File: src/rtl/serial_adder.sv
// rtl/serial_adder.sv - bit-serial adder/subtractor, one bit per clock LSB first
module serial_adder #(
    parameter int WIDTH = 8
) (
    input  logic             clk,
    input  logic             rst,
    input  logic             start,
    input  logic [WIDTH-1:0] a,
    input  logic [WIDTH-1:0] b,
    input  logic             cin,
    input  logic             sub,
    output logic             busy,
    output logic             done,
    output logic [WIDTH-1:0] sum,
    output logic             cout,
    output logic             overflow
);

    localparam int CW = $clog2(WIDTH);
    localparam logic [CW-1:0] LAST = CW'(WIDTH - 1);

    typedef enum logic [1:0] {IDLE, RUN, DONE} state_t;

    state_t           state, state_nxt;
    logic [WIDTH-1:0] a_sr, b_sr, psum;
    logic [CW-1:0]    cnt;
    logic             carry;
    logic             accept, s_bit, c_nxt;

    always_ff @(posedge clk or posedge rst) begin
        if (rst) state <= IDLE;
        else     state <= state_nxt;
    end

    always_comb begin
        state_nxt = state;
        accept    = 1'b0;
        case (state)
            IDLE: begin
                if (start) begin
                    accept    = 1'b1;
                    state_nxt = RUN;
                end
            end
            RUN: begin
                if (cnt == LAST) state_nxt = DONE;
            end
            DONE: begin
                if (start) begin
                    accept    = 1'b1;
                    state_nxt = RUN;
                end else begin
                    state_nxt = IDLE;
                end
            end
            default: state_nxt = IDLE;
        endcase
    end

    assign busy  = (state == RUN);
    assign done  = (state == DONE);
    assign s_bit = a_sr[0] ^ b_sr[0] ^ carry;
    assign c_nxt = (a_sr[0] & b_sr[0]) | (a_sr[0] & carry) | (b_sr[0] & carry);

    // Subtraction is a + ~b + 1; cin is deliberately ignored in sub mode.
    always_ff @(posedge clk or posedge rst) begin
        if (rst) begin
            a_sr     <= '0;
            b_sr     <= '0;
            psum     <= '0;
            cnt      <= '0;
            carry    <= 1'b0;
            sum      <= '0;
            cout     <= 1'b0;
            overflow <= 1'b0;
        end else if (accept) begin
            a_sr  <= a;
            b_sr  <= sub ? ~b : b;
            carry <= sub ? 1'b1 : cin;
            cnt   <= '0;
        end else if (state == RUN) begin
            a_sr  <= a_sr >> 1;
            b_sr  <= b_sr >> 1;
            psum  <= {s_bit, psum[WIDTH-1:1]};
            carry <= c_nxt;
            cnt   <= cnt + 1'b1;
            if (cnt == LAST) begin
                sum      <= {s_bit, psum[WIDTH-1:1]};
                cout     <= c_nxt;
                overflow <= carry ^ c_nxt;
            end
        end
    end

endmodule
File: config.mk
export PLATFORM = asap7
export DESIGN_NAME = serial_adder
export DESIGN_NICKNAME = d
export VERILOG_FILES = /design/src/rtl/serial_adder.sv
export SDC_FILE = /design/constraint.sdc
export NUM_CORES = 1
export LEC_CHECK = 0
export BUFFER_PORTS_ARGS = -buffer_cell BUFx3_ASAP7_75t_R
export CORE_MARGIN = 1
export CORE_UTILIZATION = 60
export CORNER = WC
export DETAILED_ROUTE_END_ITERATION = 7
export PLACE_DENSITY = 0.86
export SYNTH_ARGS = -nofsm -noshare
export SYNTH_HDL_FRONTEND = slang
export SYNTH_SLANG_ARGS = --single-unit
File: constraint.sdc
# times in ps, capacitances in fF
create_clock -name clk -period 822 [get_ports clk]
set_clock_uncertainty 10 [all_clocks]
set_input_delay 246.6 -clock clk [delete_from_list [all_inputs] [get_ports clk]]
set_output_delay 246.6 -clock clk [all_outputs]
set_load 3 [all_outputs]
==> results of run 1 <==
[cell type report]
class                   instances  area (sq um)
clock inverters                 1         0.102
repair buffers                 34          2.95
inverters                      31          1.56
multi-input cells             103          12.9
flip-flops and latches         39          14.8
well taps                      52          1.52
clock buffers                   6         0.569
fillers                       263          13.6
tie cells                      39          1.71
[registers in the layout, summed over array words and instances, names as in the netlist]
| name | count |
|---|---|
| sum | 8 |
| cout | 1 |
| psum | 7 |
| cnt | 3 |
| overflow | 1 |
| state | 2 |
| b_sr | 8 |
| carry | 1 |
| a_sr | 8 |
[path summary, 6_finish.rpt]
check                      slack [ps]      end     start
min reg2reg                        71  psum[1]   psum[1]
max                               122     busy  state[1]
max in group asynchronous         533  b_sr[6]       rst
max reg2reg                       332  b_sr[3]  state[0]
min                                71  psum[1]   psum[1]
min in group asynchronous         208   sum[1]       rst
[synthesized netlist by cell type]
library cell / n
AOI221x1: 5
NOR3x1: 1
BUFx6f: 1
OR5x1: 1
NAND2x2: 2
BUFx2: 9
AND4x1: 10
DFFASRHQNx1: 39
AND2x2: 1
NAND2x1: 1
XNOR2x2: 8
AO31x2: 8
OAI21x1: 2
FAx1: 1
INVx8: 1
AO32x1: 1
OA31x2: 1
OA211x2: 2
TIEHIx1: 1
BUFx3: 4
NOR2x1: 13
INVx4: 2
AO21x1: 6
BUFx12f: 1
OA21x2: 1
AOI21x1: 17
AO221x1: 4
AND3x1: 11
INVx1: 28
XOR2x2: 1
OR3x1: 6
[per-layer routing]
metal	up-vias	track usage, %	part of all wire, %
M4	30	2.59	8.6
M5	0	3.35	5.4
M1	724	-	-
M3	105	13.7	51
M6	0	0	0
M2	1033	16.0	35
M7	-	0	0
[cell families (layout without fill, tap and decap cells)]
kind of cell,Yosys count,in the layout,synth area share [%]
buffers and inverters,46,72,9.64
AO/OA/AOI/OAI,47,47,22.4
flip-flops,39,39,48.1
other,1,39,0.142
AND/OR/NAND/NOR,46,46,14.3
adder cells (fa/ha/maj),1,1,0.665
XOR/XNOR,9,9,4.70
[power by group through the flow]
stage / sequential (mW) / combinational [mW] / clock, mW
3_5_place_dp: 0.0949 / 0.109 / 0
6_report: 0.0935 / 0.109 / 0.0236
3_3_place_gp: 0.0945 / 0.107 / 0
2_1_floorplan: 0.0914 / 0.0972 / 0
4_1_cts: 0.0936 / 0.109 / 0.0239
5_1_grt: 0.0950 / 0.114 / 0.0251
[stage by stage]
stage          util (%)  power [mW]
2_1_floorplan         -       0.189
3_3_place_gp       71.3       0.201
3_5_place_dp       71.3       0.204
4_1_cts            72.7       0.227
5_1_grt            72.7       0.234
6_report           72.7       0.226
==> run metrics, run 1 <==
vias in the first global route=1799; die area=83.8 sq um; max incr delay on CP=178 ps; Top Family by Delay on Critical Path=flip-flops; CP Capture Type=output port; M3 WL=237 um; Core ar.=49.7 sq um; Net Switching=0.0885 mW; setup slack after layout=122 ps; Mapped Avg Cell Area=0.162 sq um; synth unique cells=31; die width=9.15 um; placed cell areas=35.4 sq um; Syn Inst Count=189; Logic pwr share=48.1%; Area Growth Syn to Fin=17.6%; Layout Cells excl Fill=305; CP Depth=3; yosys warns=1; FMAX=1.43 GHz; CTS tree=built; crit share post-route=85.2%; final hold vios=0; M4 Wirelength=40 um; Iter 0 DRT Violations=36; WL final=467 um; r2r worst-path depth=4; Synth area leaders=DFFASRHQNx1, AOI21x1, AO31x2, XNOR2x2, INVx1; Initial Util=61.8%; Seq/Total Area, Yosys=48.1%; Final ANT Viol Nets=0; placed cell count=298; Critical Path Source Type=flip-flop; ANT cells=0; worst-path maximum fanout=11; CTS Root Cell=BUFx2; Max Cap Viol=0; Total Nets Final=275; CTS buffer count=5; Hold Buf Count CTS=0; Die Y=9.15 um; hpwl dp=348 um; Post-CTS Setup Bufs=0; WHS Path Cells=1; CTS resizes=0; PD cells=6260 nW/um^2; post-synthesis register bit count=39; synthesized cell area=30.7 sq um; Peak VDD IR=1.82 mV; Slew HR=20.8%; status=finished, final reports clean; Lkg Pwr=304 nW; Bufs on Longest Clock Path=2; cell taking the most area after synthesis=DFFASRHQNx1; global-route wire length before repair=790 um; Cell Rows=26; share of layout cells above drive strength 1=27.3%; Final Cell Area=36.1 sq um; DR WL/cell=1.53 um; Remaining DRCs=0; clk slew on worst S/H paths=57 ps; drt via density=6.20; Switching Fraction=39.2%; wl on M2=162 um; Pins Over Slew Limit=0; final setup fails=0; Worst-Margin Slew=253 ps; worst hold path type=reg2reg; global route overflow=0; DRT Pass-1 Iters=4; clock sink count=39; cell-internal power=0.137 mW; Vias=1892; pre-CTS setup slack=221 ps; H-tree lvl count=2; aggregate global-route resource usage=7.23%; Data required, critical path=565 ps; Crit path buffers/inverters=2; Synth top area share=48.1%; hold_ws=71.1 ps; # port buffers=32; fin crit period=700 ps; RSZ-0062 raised after global routing=no; Flop pwr share=41.4%; slowest stage cell, crit path=DFFASRHQNx1; crit path cell chain=NAND2x2, INVx4, BUFx3; largest net degree at the start of global routing=40; clock share of power=10.5%; IO Pins=33; crit path DAT=444 ps; clock latency at the later pin of the worst-skew pair=80 ps; Setup TNS=0 ps; worst setup path category=reg2out; most frequent cells in the layout=DFFASRHQNx1, TIEHIx1, BUFx3; routability cong.=0.523
Power figures use the tool's default switching activity.
==> run 2, diff against run 1 <==
--- a/config.mk
+++ b/config.mk
@@ -9,8 +9,9 @@
 export CORE_MARGIN = 1
 export CORE_UTILIZATION = 60
 export CORNER = WC
+export CTS_CLUSTER_SIZE = 14
 export DETAILED_ROUTE_END_ITERATION = 7
-export PLACE_DENSITY = 0.86
+export PLACE_DENSITY = 0.84
 export SYNTH_ARGS = -nofsm -noshare
 export SYNTH_HDL_FRONTEND = slang
 export SYNTH_SLANG_ARGS = --single-unit
==> run 2 against run 1 <==
Critical path depth unchanged. First-iteration DRC count up 39%. Routed wire length up 6.6%. Sequential power about the same. Combinational power about the same. Total power up 3.6%. Die area unchanged. Design area up 0.85%. Fmax down 0.14%. Global-route usage up 0.24 points. Worst setup slack worse by 0.99 ps. Largest cell class unchanged.
==> run metrics, run 2 (synthesis results as in run 1) <==
Crit path buffers/inverters=2 (unchanged); max incr delay on CP=178 ps (about the same); final hold vios=0 (unchanged); crit path cell chain=NAND2x2, INVx4, BUFx3; most frequent cells in the layout=DFFASRHQNx1, TIEHIx1, BUFx3; R2R Path Start=state[0]; r2r worst-path depth=4 (unchanged); Layout Cells excl Fill=306 (+0.33%); slowest stage cell, crit path=DFFASRHQNx1; Die Y=9.15 um (unchanged); Remaining DRCs=0 (unchanged); worst-path maximum fanout=11 (unchanged); worst setup path category=reg2out; Lkg Pwr=311 nW (+2.2%); # port buffers=32 (unchanged); Hold EP=sum[6]; Bufs on Longest Clock Path=2 (unchanged); Top Family by Delay on Critical Path=flip-flops; H-tree lvl count=2 (unchanged); fin crit period=701 ps (+0.986 ps); RSZ-0062 raised after global routing=no; crit share post-route=85.3% (+0.12 points); die width=9.15 um (unchanged); drt via density=6.32 (+1.9%); Hold Buf Count CTS=0 (unchanged); Post-CTS Setup Bufs=0 (unchanged); CTS Root Cell=BUFx2; worst hold path type=reg2reg; ANT cells=0 (unchanged); Core ar.=49.7 sq um (unchanged); biggest regs=a_sr: 8 flops, b_sr: 8 flops, sum: 8 flops; Area Growth Syn to Fin=18.6%; Cell Rows=26 (unchanged); Critical Path Source Type=flip-flop; crit path DAT=445 ps (about the same); hpwl dp=358 um (+2.8%); WL final=498 um (+6.6%); global route overflow=0 (unchanged); share of layout cells above drive strength 1=27.6% (+0.29 points); clock latency at the later pin of the worst-skew pair=80 ps (about the same); Total Nets Final=275 (unchanged); Worst-Margin Slew=257 ps (+3.58 ps); flop2flop setup slack=335 ps (+3 ps); FMAX=1.43 GHz (-0.14%); Initial Util=61.8% (unchanged); routability cong.=0.526 (+0.57%); CTS resizes=0 (unchanged); DRT Pass-1 Iters=4 (unchanged); WHS Path Cells=1 (unchanged); Max Cap Viol=0 (unchanged); CTS tree=built; Peak VDD IR=1.77 mV (-2.5%); Setup TNS=0 ps (unchanged); pre-CTS setup slack=219 ps (-1.43 ps); largest net degree at the start of global routing=40 (unchanged); CTS buffer count=5 (unchanged); IO Pins=33 (unchanged); global-route wire length before repair=808 um (+2.3%); Iter 0 DRT Violations=50 (+39%); placed cell count=298 (unchanged); aggregate global-route resource usage=7.47% (+0.24 points); DR WL/cell=1.63 um (+6.3%); Slew HR=19.7% (-1.1 points); CP Capture Type=output port; Vias=1935 (+2.3%); Final ANT Viol Nets=0 (unchanged); setup slack after layout=121 ps (-0.986 ps); R2R Path End=a_sr[0]; die area=83.8 sq um (unchanged); clk slew on worst S/H paths=56 ps (-2 ps); Hold Startpoint=sum[6]; Pins Over Slew Limit=0 (unchanged); clock sink count=39 (unchanged); Data required, critical path=565 ps (about the same); PD cells=6420 nW/um^2 (+2.7%); vias in the first global route=1770 (-1.6%); status=finished, final reports clean; final setup fails=0 (unchanged)
-- run 2: cell count changes in the layout (fill, tap and decap cells not counted), sizes merged --
cell and delta:
BUF +2, INV -1
-- run 2: through the flow --
stage                     power [mW]  area (sq um)  util, %  hold WS [ps]
final                          0.234          36.4     73.3          72.2
after global routing           0.242          36.4     73.3          75.2
after CTS                      0.234          36.4     73.3          73.4
after detailed placement       0.204          35.4     71.3          74.9
after global placement         0.202          35.4     71.3          72.9
after floorplan                0.189          32.4        -          69.5
-- run 2: how the worst max path moves through the flow --
stage | from | endpoint | slack (ps) | cells after the start
after floorplan | state[1] | busy | 344 | 3
after global placement | state[1] | busy | 225 | 3
after detailed placement | state[1] | busy | 219 | 3
after global routing | state[1] | busy | 103 | 3
after CTS | state[1] | busy | 122 | 3
final | state[1] | busy | 121 | 3
-- run 2: layout make-up --
type / count / area (sq um)
tap: 52 / 1.52
inverter: 31 / 1.56
multi-input combinational: 103 / 12.9
sequential: 39 / 14.8
clock buffer: 8 / 0.977
tie: 39 / 1.71
fill: 261 / 13.3
timing repair buffer: 34 / 2.95
-- run 2: metal layers --
| layer | part of all wire (%) | wire length (um) | up-vias | GRT usage [%] |
|---|---|---|---|---|
| M1 | - | - | 725 | - |
| M7 | 0 | 0 | - | 0 |
| M4 | 8.0 | 40 | 32 | 2.30 |
| M6 | 0 | 0 | 0 | 0 |
| M3 | 49 | 246 | 115 | 13.8 |
| M2 | 36 | 181 | 1063 | 17.2 |
| M5 | 5.8 | 29 | 0 | 3.60 |
-- run 2: where the power goes --
part / total (mW) / switching, mW / internal [mW]
clock network: 0.0308 / 0.0140 / 0.0168
logic: 0.109 / 0.0583 / 0.0510
registers: 0.0936 / 0.0169 / 0.0766
total: 0.234 / 0.0892 / 0.144
==> run 3, diff against run 2 <==
--- a/config.mk
+++ b/config.mk
@@ -6,12 +6,14 @@
 export NUM_CORES = 1
 export LEC_CHECK = 0
 export BUFFER_PORTS_ARGS = -buffer_cell BUFx3_ASAP7_75t_R
+export CELL_PAD_IN_SITES_DETAIL_PLACEMENT = 1
+export CELL_PAD_IN_SITES_GLOBAL_PLACEMENT = 2
 export CORE_MARGIN = 1
-export CORE_UTILIZATION = 60
+export CORE_UTILIZATION = 43
 export CORNER = WC
 export CTS_CLUSTER_SIZE = 14
 export DETAILED_ROUTE_END_ITERATION = 7
-export PLACE_DENSITY = 0.84
+export PLACE_DENSITY = 0.95
 export SYNTH_ARGS = -nofsm -noshare
 export SYNTH_HDL_FRONTEND = slang
 export SYNTH_SLANG_ARGS = --single-unit
==> run 3 against run 2 <==
Register-to-register slack got worse by 3 ps. Worst setup slack improved by 39 ps. Final cell count rose by 3.3%. Worst hold slack got worse by 0.96 ps. Critical path depth rose by 1. Global-route usage fell by 1.3 points. Sequential share of layout area fell by 0.15 points. Die area rose by 30%. Design area rose by 0.36%. Fmax rose by 5.9%. Clock-buffer cell count fell by 1. Largest power group unchanged. Highest routed layer unchanged.
==> run metrics, run 3 (synthesis results as in run 1) <==
area of the multi-input gates=12.9 sq um (unchanged); status=finished, final reports clean; clk slew on worst S/H paths=56 ps (about the same); CTS tree=built; aggregate global-route resource usage=6.16% (-1.3 points); CTS resizes=0 (unchanged); Pins Over Slew Limit=0 (unchanged); H-tree lvl count=2 (unchanged); M3 WL=253 um (+2.8%); wl on M2=209 um (+15%); Worst-Margin Slew=252 ps (-5.03 ps); worst-path maximum fanout=26 (+15); fin crit period=662 ps (-39.3 ps); biggest regs=a_sr: 8 flops, b_sr: 8 flops, sum: 8 flops; placed cell count=308 (+3.4%); # port buffers=32 (unchanged); Area Growth Syn to Fin=19.0%; DRT Pass-1 Iters=3 (-1); IO Pins=33 (unchanged); Peak VDD IR=1.42 mV (-20%); M4 Wirelength=26 um (-35%); worst setup path category=reg2out; ANT cells=0 (unchanged); largest net degree at the start of global routing=40 (unchanged); routability cong.=0.524 (-0.49%); global-route wire length before repair=876 um (+8.4%); die area=109 sq um (+30%); die width=10.5 um (+14%); worst hold path type=reg2reg; Iter 0 DRT Violations=45 (-10%); FMAX=1.51 GHz (+5.9%); Initial Util=43.5% (-18 points); Max Cap Viol=0 (unchanged); Setup TNS=0 ps (unchanged); global route overflow=0 (unchanged); Bufs on Longest Clock Path=2 (unchanged); final hold vios=0 (unchanged); share of layout cells above drive strength 1=27.6% (unchanged); Die Y=10.5 um (+14%); drt via density=6.11 (-3.4%); Lkg Pwr=307 nW (-1.3%); clock latency at the later pin of the worst-skew pair=79 ps (about the same); Layout Cells excl Fill=316 (+3.3%); Slew HR=21.3% (+1.6 points); clock sink count=39 (unchanged); Total Nets Final=275 (unchanged); hpwl dp=386 um (+8.0%); Layout fillers=461 (+77%); final setup fails=0 (unchanged); Remaining DRCs=0 (unchanged); flop2flop setup slack=332 ps (-3 ps); Hold Buf Count CTS=0 (unchanged); Critical Path Source Type=flip-flop; WL final=514 um (+3.2%); crit path DAT=405 ps (-39 ps); DR WL/cell=1.63 um (about the same); CTS buffer count=5 (unchanged); most frequent cells in the layout=DFFASRHQNx1, TIEHIx1, BUFx3; Data required, critical path=565 ps (about the same); Post-CTS Setup Bufs=0 (unchanged); CP Capture Type=output port; Final ANT Viol Nets=0 (unchanged); RSZ-0062 raised after global routing=no; Storage cell area=14.8 sq um (unchanged); Core ar.=70.5 sq um (+42%); Cell Rows=31 (+19%); CTS Root Cell=BUFx2; crit share post-route=80.5% (-4.8 points); vias in the first global route=1922 (+8.6%); PD cells=6270 nW/um^2 (-2.3%); Vias=1931 (-0.21%)
==> run 3: through the flow <==
stage	hold slack (ps)	instance area, sq um	total power [mW]	utilization, %	setup slack, ps
2_1_floorplan	69.5	32.4	0.189	-	344
3_3_place_gp	73.8	35.7	0.202	50.7	258
3_5_place_dp	73.6	35.7	0.205	50.7	252
4_1_cts	72.2	36.5	0.230	51.8	164
5_1_grt	74.2	36.5	0.238	51.8	143
6_report	71.2	36.5	0.229	51.8	160
==> run 3: critical path, stage by stage, from the launching register on <==
cell	delay (ps)
DFFASRHQNx1	109
BUFx2	101
INVx8	34
AND2x2	40
BUFx3	32
==> run 3: final cells by class <==
cell class / count / share of cell area, %
well taps: 62 / 4.95
inverters: 31 / 4.27
clock buffers: 7 / 2.04
repair buffers: 34 / 8.06
multi-input cells: 103 / 35.4
tie cells: 39 / 4.67
clock inverters: 1 / 0.200
flip-flops and latches: 39 / 40.5
==> run 3: power breakdown <==
group / internal [mW] / switching [mW] / leakage, nW / total, mW
clock: 0.0125 / 0.0141 / 13.3 / 0.0266
combinational: 0.0509 / 0.0590 / 194 / 0.110
sequential: 0.0766 / 0.0159 / 99.3 / 0.0926
total: 0.140 / 0.0890 / 307 / 0.229
==> run 3: path summary, 6_finish.rpt <==
| path | from | endpoint | depth (start not counted) |
|---|---|---|---|
| worst max-delay path | state[1] | done | 4 |
| worst min-delay path | psum[1] | psum[1] | 1 |
| worst max register to register | state[0] | carry | 4 |
| worst min register to register | psum[1] | psum[1] | 1 |
| max in group asynchronous | rst | b_sr[7] | 2 |
| min in group asynchronous | rst | sum[7] | 2 |
==> run 3: metal layers <==
metal  vias to the layer above  share of wire [%]  GRT usage, %
M4                          27                5.1          1.18
M2                        1092                 41          14.0
M1                         725                  -             -
M5                           0                4.7          2.68
M6                           0                  0             0
M7                           -                  0             0
M3                          87                 49          12.3
